===== config.mk =====
export PLATFORM = asap7
export DESIGN_NAME = multdiv_ctrl_flat
export DESIGN_NICKNAME = d
export VERILOG_FILES = /design/src/rtl/multdiv_ctrl_pkg.sv /design/src/rtl/multdiv_ctrl_if.sv /design/src/rtl/mdc_watchdog.sv /design/src/rtl/multdiv_ctrl.sv /design/src/flat_wrapper.sv
export SDC_FILE = /design/constraint.sdc
export NUM_CORES = 1
export LEC_CHECK = 0
export BUFFER_PORTS_ARGS = -buffer_cell BUFx4_ASAP7_75t_R
export CORE_MARGIN = 0.5
export CORE_UTILIZATION = 56
export CORNER = TC
export CTS_CLUSTER_SIZE = 28
export DETAILED_ROUTE_END_ITERATION = 8
export PLACE_DENSITY = 0.87
export SETUP_SLACK_MARGIN = 50.0
export SYNTH_ARGS = -nofsm -noshare
export SYNTH_HDL_FRONTEND = slang
export SYNTH_HIERARCHICAL = 1
export SYNTH_MINIMUM_KEEP_SIZE = 0
export SYNTH_SLANG_ARGS = --single-unit
export TNS_END_PERCENT = 100

===== constraint.sdc =====
# times in ps, capacitances in fF
create_clock -name clock -period 420 [get_ports clock]
set_clock_uncertainty 15 [all_clocks]
set_input_delay 63 -clock clock [delete_from_list [all_inputs] [get_ports clock]]
set_output_delay 63 -clock clock [all_outputs]
set_load 0.5 [all_outputs]

===== src/rtl/multdiv_ctrl_pkg.sv =====
// Shared types and defaults for the multdiv issue/writeback controller.
package multdiv_ctrl_pkg;

  localparam int unsigned DATA_W = 32;
  localparam int unsigned RD_W   = 5;
  localparam int unsigned CNT_W  = 6;
  localparam int unsigned EXC_W  = 5;

  localparam int unsigned DEF_TIMEOUT    = 40;
  localparam int unsigned DEF_STATUS_REG = 30;
  localparam int unsigned DEF_MULT_EXC   = 4;
  localparam int unsigned DEF_DIV_EXC    = 5;

  typedef enum logic [1:0] {
    ST_IDLE  = 2'd0,
    ST_START = 2'd1,
    ST_BUSY  = 2'd2,
    ST_DONE  = 2'd3
  } state_e;

  // Captured identity of the in-flight operation.
  typedef struct packed {
    logic            is_div;
    logic [RD_W-1:0] rd;
  } op_tag_t;

  // rstatus code for a failed operation, zero-extended to the data width.
  function automatic logic [DATA_W-1:0] exc_code(input logic            is_div,
                                                 input logic [EXC_W-1:0] mult_exc,
                                                 input logic [EXC_W-1:0] div_exc);
    return DATA_W'(is_div ? div_exc : mult_exc);
  endfunction

endpackage


===== src/rtl/multdiv_ctrl_if.sv =====
// Controller <-> multdiv handshake bus.
//   master (controller): drives operands and one-cycle start pulses
//   slave  (multdiv)   : returns result, exception and ready
interface multdiv_ctrl_if;
  import multdiv_ctrl_pkg::*;

  logic [DATA_W-1:0] md_operandA;
  logic [DATA_W-1:0] md_operandB;
  logic              md_ctrl_MULT;
  logic              md_ctrl_DIV;
  logic [DATA_W-1:0] md_result;
  logic              md_exception;
  logic              md_resultRDY;

  modport master (
    output md_operandA, md_operandB, md_ctrl_MULT, md_ctrl_DIV,
    input  md_result, md_exception, md_resultRDY
  );

  modport slave (
    input  md_operandA, md_operandB, md_ctrl_MULT, md_ctrl_DIV,
    output md_result, md_exception, md_resultRDY
  );
endinterface


===== src/rtl/mdc_watchdog.sv =====
// Watchdog for the BUSY phase: 6-bit up-counter with synchronous clear
// and a terminal compare against TIMEOUT.
//   clk, rst_n : clock, async active-low reset
//   clr        : synchronous clear (has priority over en)
//   en         : increment
//   expired_c  : count equals TIMEOUT (combinational)
module mdc_watchdog
  import multdiv_ctrl_pkg::*;
#(
  parameter int unsigned TIMEOUT = DEF_TIMEOUT
) (
  input  logic clk,
  input  logic rst_n,
  input  logic clr,
  input  logic en,
  output logic expired_c
);

  logic [CNT_W-1:0] count;

  // Cycle counter.
  always_ff @(posedge clk or negedge rst_n) begin
    if (!rst_n) begin
      count <= '0;
    end else if (clr) begin
      count <= '0;
    end else if (en) begin
      count <= count + CNT_W'(1);
    end
  end

  assign expired_c = (count == CNT_W'(TIMEOUT));

endmodule


===== src/rtl/multdiv_ctrl.sv =====
// Issue/writeback controller sequencing the iterative multdiv unit.
// Captures a mult/div issue, pulses the unit's start, stalls the pipeline
// until ready or watchdog expiry, then emits one registered writeback beat.
//   clock, reset_n          : clock, async active-low reset
//   issue_*                 : mult/div instruction from execute
//   flush                   : squash the in-flight operation
//   md                      : multdiv bus (master side)
//   stall                   : pipeline freeze (combinational)
//   wb_valid/wb_rd/wb_data  : one-cycle writeback beat
//   busy                    : controller not idle
module multdiv_ctrl
  import multdiv_ctrl_pkg::*;
#(
  parameter int unsigned TIMEOUT    = DEF_TIMEOUT,
  parameter int unsigned STATUS_REG = DEF_STATUS_REG,
  parameter int unsigned MULT_EXC   = DEF_MULT_EXC,
  parameter int unsigned DIV_EXC    = DEF_DIV_EXC
) (
  input  logic              clock,
  input  logic              reset_n,
  input  logic              issue_valid,
  input  logic              issue_is_div,
  input  logic [DATA_W-1:0] issue_opA,
  input  logic [DATA_W-1:0] issue_opB,
  input  logic [RD_W-1:0]   issue_rd,
  input  logic              flush,
  multdiv_ctrl_if.master    md,
  output logic              stall,
  output logic              wb_valid,
  output logic [RD_W-1:0]   wb_rd,
  output logic [DATA_W-1:0] wb_data,
  output logic              busy
);

  state_e  state;
  op_tag_t tag_q;
  logic    drop;

  logic in_run_c;
  logic wd_clr_c;
  logic wd_en_c;
  logic expired_c;
  logic done_go_c;
  logic done_exc_c;
  logic accept_c;

  assign in_run_c   = (state == ST_START) || (state == ST_BUSY);
  assign wd_clr_c   = (state == ST_START);
  assign wd_en_c    = (state == ST_BUSY);
  assign accept_c   = (state == ST_IDLE) && issue_valid && !flush;
  // Ready wins over a coincident watchdog expiry.
  assign done_go_c  = (state == ST_BUSY) && (md.md_resultRDY || expired_c);
  assign done_exc_c = md.md_resultRDY ? md.md_exception : 1'b1;

  mdc_watchdog #(.TIMEOUT(TIMEOUT)) u_wdog (
    .clk       (clock),
    .rst_n     (reset_n),
    .clr       (wd_clr_c),
    .en        (wd_en_c),
    .expired_c (expired_c)
  );

  // Stall: hold the issuing instruction, hold execute while a live op runs,
  // and hold a new issue while a dropped op drains.
  assign stall = accept_c
               | (in_run_c && !drop && !flush)
               | ((state != ST_IDLE) && drop && issue_valid && !flush);

  // Sequencer, capture registers and writeback mux.
  always_ff @(posedge clock or negedge reset_n) begin
    if (!reset_n) begin
      state           <= ST_IDLE;
      tag_q           <= '0;
      drop            <= 1'b0;
      md.md_operandA  <= '0;
      md.md_operandB  <= '0;
      md.md_ctrl_MULT <= 1'b0;
      md.md_ctrl_DIV  <= 1'b0;
      wb_valid        <= 1'b0;
      wb_rd           <= '0;
      wb_data         <= '0;
      busy            <= 1'b0;
    end else begin
      md.md_ctrl_MULT <= 1'b0;
      md.md_ctrl_DIV  <= 1'b0;
      wb_valid        <= 1'b0;
      unique case (state)
        ST_IDLE: begin
          if (accept_c) begin
            md.md_operandA  <= issue_opA;
            md.md_operandB  <= issue_opB;
            md.md_ctrl_MULT <= !issue_is_div;
            md.md_ctrl_DIV  <= issue_is_div;
            tag_q.is_div    <= issue_is_div;
            tag_q.rd        <= issue_rd;
            drop            <= 1'b0;
            busy            <= 1'b1;
            state           <= ST_START;
          end
        end
        ST_START: begin
          // Ready is ignored here: it may still be high from the last op.
          if (flush) drop <= 1'b1;
          state <= ST_BUSY;
        end
        ST_BUSY: begin
          if (flush) drop <= 1'b1;
          if (done_go_c) begin
            wb_valid <= !(drop || flush) && (done_exc_c || (tag_q.rd != '0));
            wb_rd    <= done_exc_c ? RD_W'(STATUS_REG) : tag_q.rd;
            wb_data  <= done_exc_c ? exc_code(tag_q.is_div, EXC_W'(MULT_EXC), EXC_W'(DIV_EXC))
                                   : md.md_result;
            state    <= ST_DONE;
          end
        end
        ST_DONE: begin
          // The beat is already registered; a flush here only marks drop.
          if (flush) drop <= 1'b1;
          busy  <= 1'b0;
          state <= ST_IDLE;
        end
        default: state <= ST_IDLE;
      endcase
    end
  end

endmodule


===== src/flat_wrapper.sv =====
// flat-port wrapper written by rule: the top's interface ports become plain ports
module multdiv_ctrl_flat import multdiv_ctrl_pkg::*;
#(
  parameter int unsigned TIMEOUT    = DEF_TIMEOUT,
  parameter int unsigned STATUS_REG = DEF_STATUS_REG,
  parameter int unsigned MULT_EXC   = DEF_MULT_EXC,
  parameter int unsigned DIV_EXC    = DEF_DIV_EXC
)
  (clock, reset_n, issue_valid, issue_is_div, issue_opA, issue_opB, issue_rd, flush, stall, wb_valid, wb_rd, wb_data, busy, md_md_operandA, md_md_operandB, md_md_ctrl_MULT, md_md_ctrl_DIV, md_md_result, md_md_exception, md_md_resultRDY);
  multdiv_ctrl_if md_i ();
  input  logic clock;
  input  logic reset_n;
  input  logic issue_valid;
  input  logic issue_is_div;
  input  logic [DATA_W-1:0] issue_opA;
  input  logic [DATA_W-1:0] issue_opB;
  input  logic [RD_W-1:0] issue_rd;
  input  logic flush;
  output logic stall;
  output logic wb_valid;
  output logic [RD_W-1:0] wb_rd;
  output logic [DATA_W-1:0] wb_data;
  output logic busy;
  output wire logic [$bits(md_i.md_operandA)-1:0] md_md_operandA;
  output wire logic [$bits(md_i.md_operandB)-1:0] md_md_operandB;
  output wire logic [$bits(md_i.md_ctrl_MULT)-1:0] md_md_ctrl_MULT;
  output wire logic [$bits(md_i.md_ctrl_DIV)-1:0] md_md_ctrl_DIV;
  input wire logic [$bits(md_i.md_result)-1:0] md_md_result;
  input wire logic [$bits(md_i.md_exception)-1:0] md_md_exception;
  input wire logic [$bits(md_i.md_resultRDY)-1:0] md_md_resultRDY;
  assign md_md_operandA = md_i.md_operandA;
  assign md_md_operandB = md_i.md_operandB;
  assign md_md_ctrl_MULT = md_i.md_ctrl_MULT;
  assign md_md_ctrl_DIV = md_i.md_ctrl_DIV;
  assign md_i.md_result = md_md_result;
  assign md_i.md_exception = md_md_exception;
  assign md_i.md_resultRDY = md_md_resultRDY;
  multdiv_ctrl #(.TIMEOUT(TIMEOUT), .STATUS_REG(STATUS_REG), .MULT_EXC(MULT_EXC), .DIV_EXC(DIV_EXC)) u_core (.clock(clock), .reset_n(reset_n), .issue_valid(issue_valid), .issue_is_div(issue_is_div), .issue_opA(issue_opA), .issue_opB(issue_opB), .issue_rd(issue_rd), .flush(flush), .md(md_i), .stall(stall), .wb_valid(wb_valid), .wb_rd(wb_rd), .wb_data(wb_data), .busy(busy));
endmodule

==> flow_summary.ini, run 1 <==
[power]
p_leak_uw = 0.0824
power.density_mw_per_mm2 = 14400
ir_drop_v = 0.00498
power_uw = 1630

[cells_and_area]
fin_cells = 965
multi_input_area_um2 = 25.9
seqCellArea_um2 = 45.5
syn2layout_area_growth_pct = 38.6
fin_area_um2 = 113
diodes = 0
final_layout_size_suffix_gt1_share_pct = 31.6
num-fill-cells = 665
layout.nets = 976

[placement]
place_congestion = 0.591
hpwl_um = 1330
postPlaceCellArea_um2 = 108
placedCellCount = 933
numPortBuffers = 213

[synthesis]
syn_area_per_cell_um2 = 0.147
yosysSeqAreaShare_pct = 55.8
yosysWarnings = 34
syn_area_um2 = 81.5
synth_top_area_cell = DFFASRHQNx1
syn_inst = 555
synth_top_area_share_pct = 55.8
ys_types = 32
yosys-top-cells-area = DFFASRHQNx1, AO21x1, AND4x1
ys_ff_latch = 120

[route]
wl_per_cell_um = 1.97
drc = 0
route.m3.wl_um = 942
drt-m2-wl_um = 594
drt_first_pass_iters = 4
ant_nets = 0
m4WireLength_um = 284
vias_per_cell = 6.96
wirelength_um = 1900
drt_iter0_markers = 191
via_count = 6718

[timing]
final_max_slew_viol_count = 0
finalSetupViolCount = 0
hold_viol_final = 0
finalCriticalPeriod_ps = 353
max-slew-margin-rel_pct = 39.2
fmax_mhz = 2840
rsz0062_at_grt = false
final.setup.tns_ps = 0
worst_slew_pin_slew_ps = 195
period_share_pct = 84.0

[clock_network]
clock-root-buffer = BUFx4
clkLatencyLatePin_ps = 82
cts_max_level = 4
cts_max_path_buffers = 2
cts.sinks = 120
cts_inserted_buffers = 17
cts_tree = done
clk_pin_slew_ps = 13

[critical_path]
endpoint_kind = output port
start_kind = flop
worstSetupPathType = reg -> out
worstRegToRegCells = 6
r2r_start = u_core/u_wdog/count[3]
critical_path_arrival_ps = 275
path_max_fanout = 12
rrSetupSlack_ps = 92
reg2reg_to = u_core/wb_data[29]
cp_data_required_time_ps = 342

[run_status]
run_status = completed

[global_route]
overflow = 0
grt_max_degree = 93
grt_pass1_vias = 6349
grt_pass1_wl_um = 3000
track_usage_pct = 14.0

[worst_hold_path]
min-delay-start = issue_rd[1]
min_path_cells = 3
worstHoldEndpoint = u_core/tag_q[1]
hold_path.class = in -> reg

[floorplan]
die_area_um2 = 171
die_h_um = 13.1
design.core.area_um2 = 142
start_util_pct = 57.2
boundaryPins = 214
rows = 44
fp.dieW_um = 13.1

[job]
max-cap-violations = 0
[metrics by stage]
stage | utilization (%) | hold WS, ps | setup slack [ps]
6_report | 79.3 | 7.18 | 67.3
5_1_grt | 79.3 | 3.22 | 57.9
4_1_cts | 79.3 | 5.02 | 66.7
3_5_place_dp | 75.5 | 43.1 | 96.6
3_3_place_gp | 75.5 | 43.0 | 103
2_1_floorplan | - | 26.8 | 132
[state kept, by name, summed over array words and instances, names as in the netlist]
signal,cells
u_core/wb_rd,5
u_core/tag_q,6
u_core/md.md_operandA,32
u_core/md.md_ctrl_DIV,1
u_core/state,2
u_core/busy,1
u_core/md.md_ctrl_MULT,1
u_core/wb_data,32
u_core/u_wdog/count,6
u_core/md.md_operandB,32
u_core/drop,1
u_core/wb_valid,1
[worst max-delay path, stage by stage (launching register included)]
cell	delay, ps
DFFASRHQNx1	60
BUFx3	34
NAND2x1	23
AO21x1	24
AND3x1	25
BUFx4	25
[cell type report]
type	count	share of cell area, %
Timing Repair Buffer	227	20.5
Inverter	124	4.84
Sequential cell	120	40.3
Clock buffer	28	4.54
Tie cell	120	4.65
Multi-Input combinational cell	258	22.9
Tap cell	88	2.27
[where the power goes]
group	internal, µW	switching [µW]
sequential	521	62.8
clock	246	126
combinational	374	302
[worst max-delay path by stage]
stage	start	to	slack, ps	cells past startpoint
after floorplan	u_core/state[0]	u_core/u_wdog/count[5]	132	6
after global placement	u_core/u_wdog/count[3]	u_core/wb_data[2]	103	6
after detailed placement	u_core/u_wdog/count[3]	u_core/wb_rd[1]	97	6
after CTS	u_core/state[0]	stall	67	5
after global routing	u_core/state[1]	stall	58	4
final	u_core/state[0]	stall	67	5
[cells in the final DEF (no fill, tap or decap), drive strengths merged, types with 2 or more instances in the layout]
master,synthesis,final
AND3,3,3
OR5,2,2
AND4,72,72
AND5,38,38
INV,124,124
NOR2,7,7
TIEHI,2,120
OR3,3,3
NOR3,2,2
AOI21,8,8
DFFASRHQN,120,120
BUF,51,255
AO21,103,103
AND2,5,5
OA21,2,2
OR4,2,2
NAND2,2,2
OR2,3,3
[cell families (layout without fill, tap and decap cells)]
kind of cell	Yosys count	count (layout)	synth area share (%)
buf+inv	175	379	12.3
simple gates	139	139	17.9
flops	120	120	55.8
compound gates	118	118	13.6
other cells	2	120	0.107
xor+xnor	1	1	0.197
[cell usage after synthesis]
cell / count
INVx1: 122
DFFASRHQNx1: 120
AO21x1: 98
AND4x1: 71
AND5x1: 38
BUFx2: 35
AOI21x1: 8
BUFx6f: 7
NOR2x1: 7
BUFx3: 6
AO21x2: 5
AND2x2: 4
AND3x1: 3
OR2x2: 3
OR3x1: 3
BUFx4f: 2
INVx2: 2
NAND2x1: 2
NOR3x1: 2
OA21x2: 2
OR4x1: 2
OR5x1: 2
TIEHIx1: 2
AND2x4: 1
AND4x2: 1
AO31x2: 1
AOI211x1: 1
AOI22x1: 1
BUFx12f: 1
OA31x2: 1
OAI21x1: 1
XNOR2x2: 1
[what timing repair did]
action / CTS / global route
setup buffers: 0 / 0
setup endpoints to repair: 0 / 0
gates resized for setup: 0 / 0
hold buffers: 4 / 0
hold endpoints to repair: 30 / 0
[layer usage]
metal / vias to the layer above / share of wire, % / GRT usage (%)
M7: - / 0 / 0
M6: 0 / 0 / 0
M5: 0 / 4.3 / 4.81
M4: 112 / 15 / 5.37
M3: 684 / 49 / 27.0
M2: 3523 / 31 / 32.0
M1: 2399 / - / -
No activity file was read; power rests on OpenSTA's default activity.
==> inputs of run 2 (changes only) <==
--- a/config.mk
+++ b/config.mk
@@ -5,13 +5,14 @@
 export SDC_FILE = /design/constraint.sdc
 export NUM_CORES = 1
 export LEC_CHECK = 0
+export ABC_AREA = 1
 export BUFFER_PORTS_ARGS = -buffer_cell BUFx4_ASAP7_75t_R
 export CORE_MARGIN = 0.5
-export CORE_UTILIZATION = 56
+export CORE_UTILIZATION = 48
 export CORNER = TC
 export CTS_CLUSTER_SIZE = 28
 export DETAILED_ROUTE_END_ITERATION = 8
-export PLACE_DENSITY = 0.87
+export PLACE_DENSITY = 0.79
 export SETUP_SLACK_MARGIN = 50.0
 export SYNTH_ARGS = -nofsm -noshare
 export SYNTH_HDL_FRONTEND = slang
==> constraint.sdc (replaced) <==
# times in ps, capacitances in fF
create_clock -name clock -period 297 [get_ports clock]
set_clock_uncertainty 15 [all_clocks]
set_input_delay 44.55 -clock clock [delete_from_list [all_inputs] [get_ports clock]]
set_output_delay 44.55 -clock clock [all_outputs]
set_load 0.5 [all_outputs]
==> run 2 against run 1 <==
  * The flow now finishes with violations (negative setup slack)
  * Non-clock buffer count rose by 289
  * Synthesized cell count rose by 21%
  * Global-route usage fell by 1.3 points
  * Sequential power rose by 43%
  * Critical path type unchanged
==> flow_summary.ini, run 2 <==
[timing]
finalCriticalPeriod_ps = 308
fmax_mhz = 3250
worst_slew_pin_slew_ps = 139
final.setup.tns_ps = -10.6
rsz0062_at_grt = true
finalSetupViolCount = 1
worst_slack_ps = -10.6
final_max_slew_viol_count = 0
max-slew-margin-rel_pct = 56.5
hold_viol_final = 0
period_share_pct = 104

[floorplan]
die_area_um2 = 216
design.core.area_um2 = 184
rows = 50
fp.dieW_um = 14.7
die_h_um = 14.7
boundaryPins = 214
start_util_pct = 48.9

[synthesis]
syn_inst = 673
syn_area_um2 = 90.2
synthFlopType = DFFASRHQNx1
yosys-top-cells-area = DFFASRHQNx1, OAI21x1, INVx1
syn_area_per_cell_um2 = 0.134
yosysSeqAreaShare_pct = 50.4
synth_most_common_cell = INVx1
synth_top_area_share_pct = 50.4
yosysWarnings = 34
async_flop_share_pct = 100
synth_top_area_cell = DFFASRHQNx1
ys_types = 31
ys_ff_latch = 120
yosys-top-cells-count = INVx1, OAI21x1, DFFASRHQNx1

[route]
wl_per_cell_um = 1.99
drt_iter0_markers = 165
via_count = 8544
ant_nets = 0
drc = 0
drt_first_pass_iters = 3
wirelength_um = 2810
vias_per_cell = 6.04

[critical_path]
worstSetupPathType = reg -> out
endpoint_kind = output port
start_kind = flop
rrSetupSlack_ps = 2
path_max_fanout = 2
critical_path_arrival_ps = 248
cp_data_required_time_ps = 237

[clock_network]
cts.sinks = 120
clk_pin_slew_ps = 14
clkLatencyLatePin_ps = 82
cts_max_level = 4
cts_tree = done
cts_max_path_buffers = 2
cts_inserted_buffers = 17
clock-root-buffer = BUFx4

[cells_and_area]
multi_input_area_um2 = 35.8
largestRegisters = u_core/md.md_operandA (32), u_core/md.md_operandB (32), u_core/wb_data (32)
syn2layout_area_growth_pct = 73.2
final_util_pct = 84.7
diodes = 0
layout.nets = 1410
layout_common_cells = BUFx4, BUFx2, INVx1
layout_commonest_cell = BUFx4
final_layout_size_suffix_gt1_share_pct = 52.2
num-fill-cells = 628
seqCellArea_um2 = 45.5
fin_area_um2 = 156

[placement]
numPortBuffers = 213
place_congestion = 0.549
postPlaceCellArea_um2 = 119
hpwl_um = 1310

[global_route]
track_usage_pct = 12.7
overflow = 0
grt_max_degree = 60
grt_pass1_vias = 7503
grt_pass1_wl_um = 3480

[worst_hold_path]
hold_path.class = in -> reg

[run_status]
run_status = finished, violations left
violations = negative setup slack

[job]
max-cap-violations = 0

[power]
power.density_mw_per_mm2 = 20000
ir_drop_v = 0.00696
p_leak_uw = 0.132
==> run 2: changes by cell type in the layout (fill, tap and decap cells not counted), moves of 28 or more <==
cell and delta:
BUFx2 +182, AND4x1 -71, AO21x1 -89, INVx2 +42, NAND2x2 +61, OAI21x1 +144
AND5x1 -38, OR3x1 +28, BUFx3 +76, INVx1 +51
==> run 2: final timing paths <==
| kind | to | startpoint | depth (start not counted) |
|---|---|---|---|
| setup / recovery | stall | u_core/state[0] | 5 |
| hold / removal | u_core/wb_data[11] | md_md_result[11] | 5 |
| setup reg to reg | u_core/u_wdog/count[3] | u_core/state[0] | 11 |
| hold reg to reg | u_core/wb_data[28] | u_core/wb_data[28] | 3 |
| max in group asynchronous | u_core/wb_data[15] | reset_n | 5 |
| min in group asynchronous | u_core/tag_q[3] | reset_n | 5 |
==> run 2: report_power, final <==
part           total, µW  internal [µW]  switching [µW]
Sequential           835            735            99.9
Combinational       1740            922             815
Clock                545            343             202
Total               3120           2000            1120
==> run 2: worst max-delay path, stage by stage, from the launching register on <==
cell and delay (ps):
DFFASRHQNx1 62, BUFx3 26, XOR2x2 35, NAND2x1 11
NAND2x1 14, BUFx4f 19
==> run 2: layer usage <==
| layer | vias to the layer above | global-route usage [%] | wire [µm] |
|---|---|---|---|
| M5 | 0 | 3.08 | 79 |
| M1 | 3121 | - | - |
| M7 | - | 0 | 0 |
| M2 | 4610 | 27.4 | 856 |
| M4 | 108 | 5.05 | 324 |
| M6 | 0 | 0 | 0 |
| M3 | 705 | 26.5 | 1550 |
==> run 2: cell type report <==
class,instances,share of cell area (%)
sequential,120,29.1
clock buffer,28,3.20
timing repair inverter,7,0.448
multi-input combinational,300,22.9
inverter,220,6.73
clock inverter,4,0.205
tie,120,3.36
timing repair buffer,516,32.2
tap,100,1.87
==> run 2: stage by stage <==
step | total power [µW] | setup WS (ps) | std cells | hold slack [ps]
after floorplan | 1550 | 0.826 | 791 | 8.39
after global routing | 3200 | -20.2 | 1415 | 0.538
after CTS | 2640 | -7.84 | 1324 | 0.775
after detailed placement | 1950 | 20.7 | 1089 | 42.7
after global placement | 1940 | 23.1 | 1089 | 42.1
final | 3120 | -10.6 | 1415 | 2.91
==> run 2: cells by family (layout without fill, tap and decap cells) <==
family          Yosys count  after routing  synth area share (%)
compound gates          158            158                  20.2
xor+xnor                  1              1                 0.178
buf+inv                 252            775                  14.3
flops                   120            120                  50.4
simple gates            140            141                  14.9
other cells               2            120                0.0970
==> run 2: repair_timing <==
action	4_1_cts	5_1_grt
endpoints found under the setup margin	78	206
pin swaps	32	88
hold buffers	182	3
hold endpoints to repair	142	5
gates resized for setup	45	158
gates cloned	7	12
setup buffers	14	76
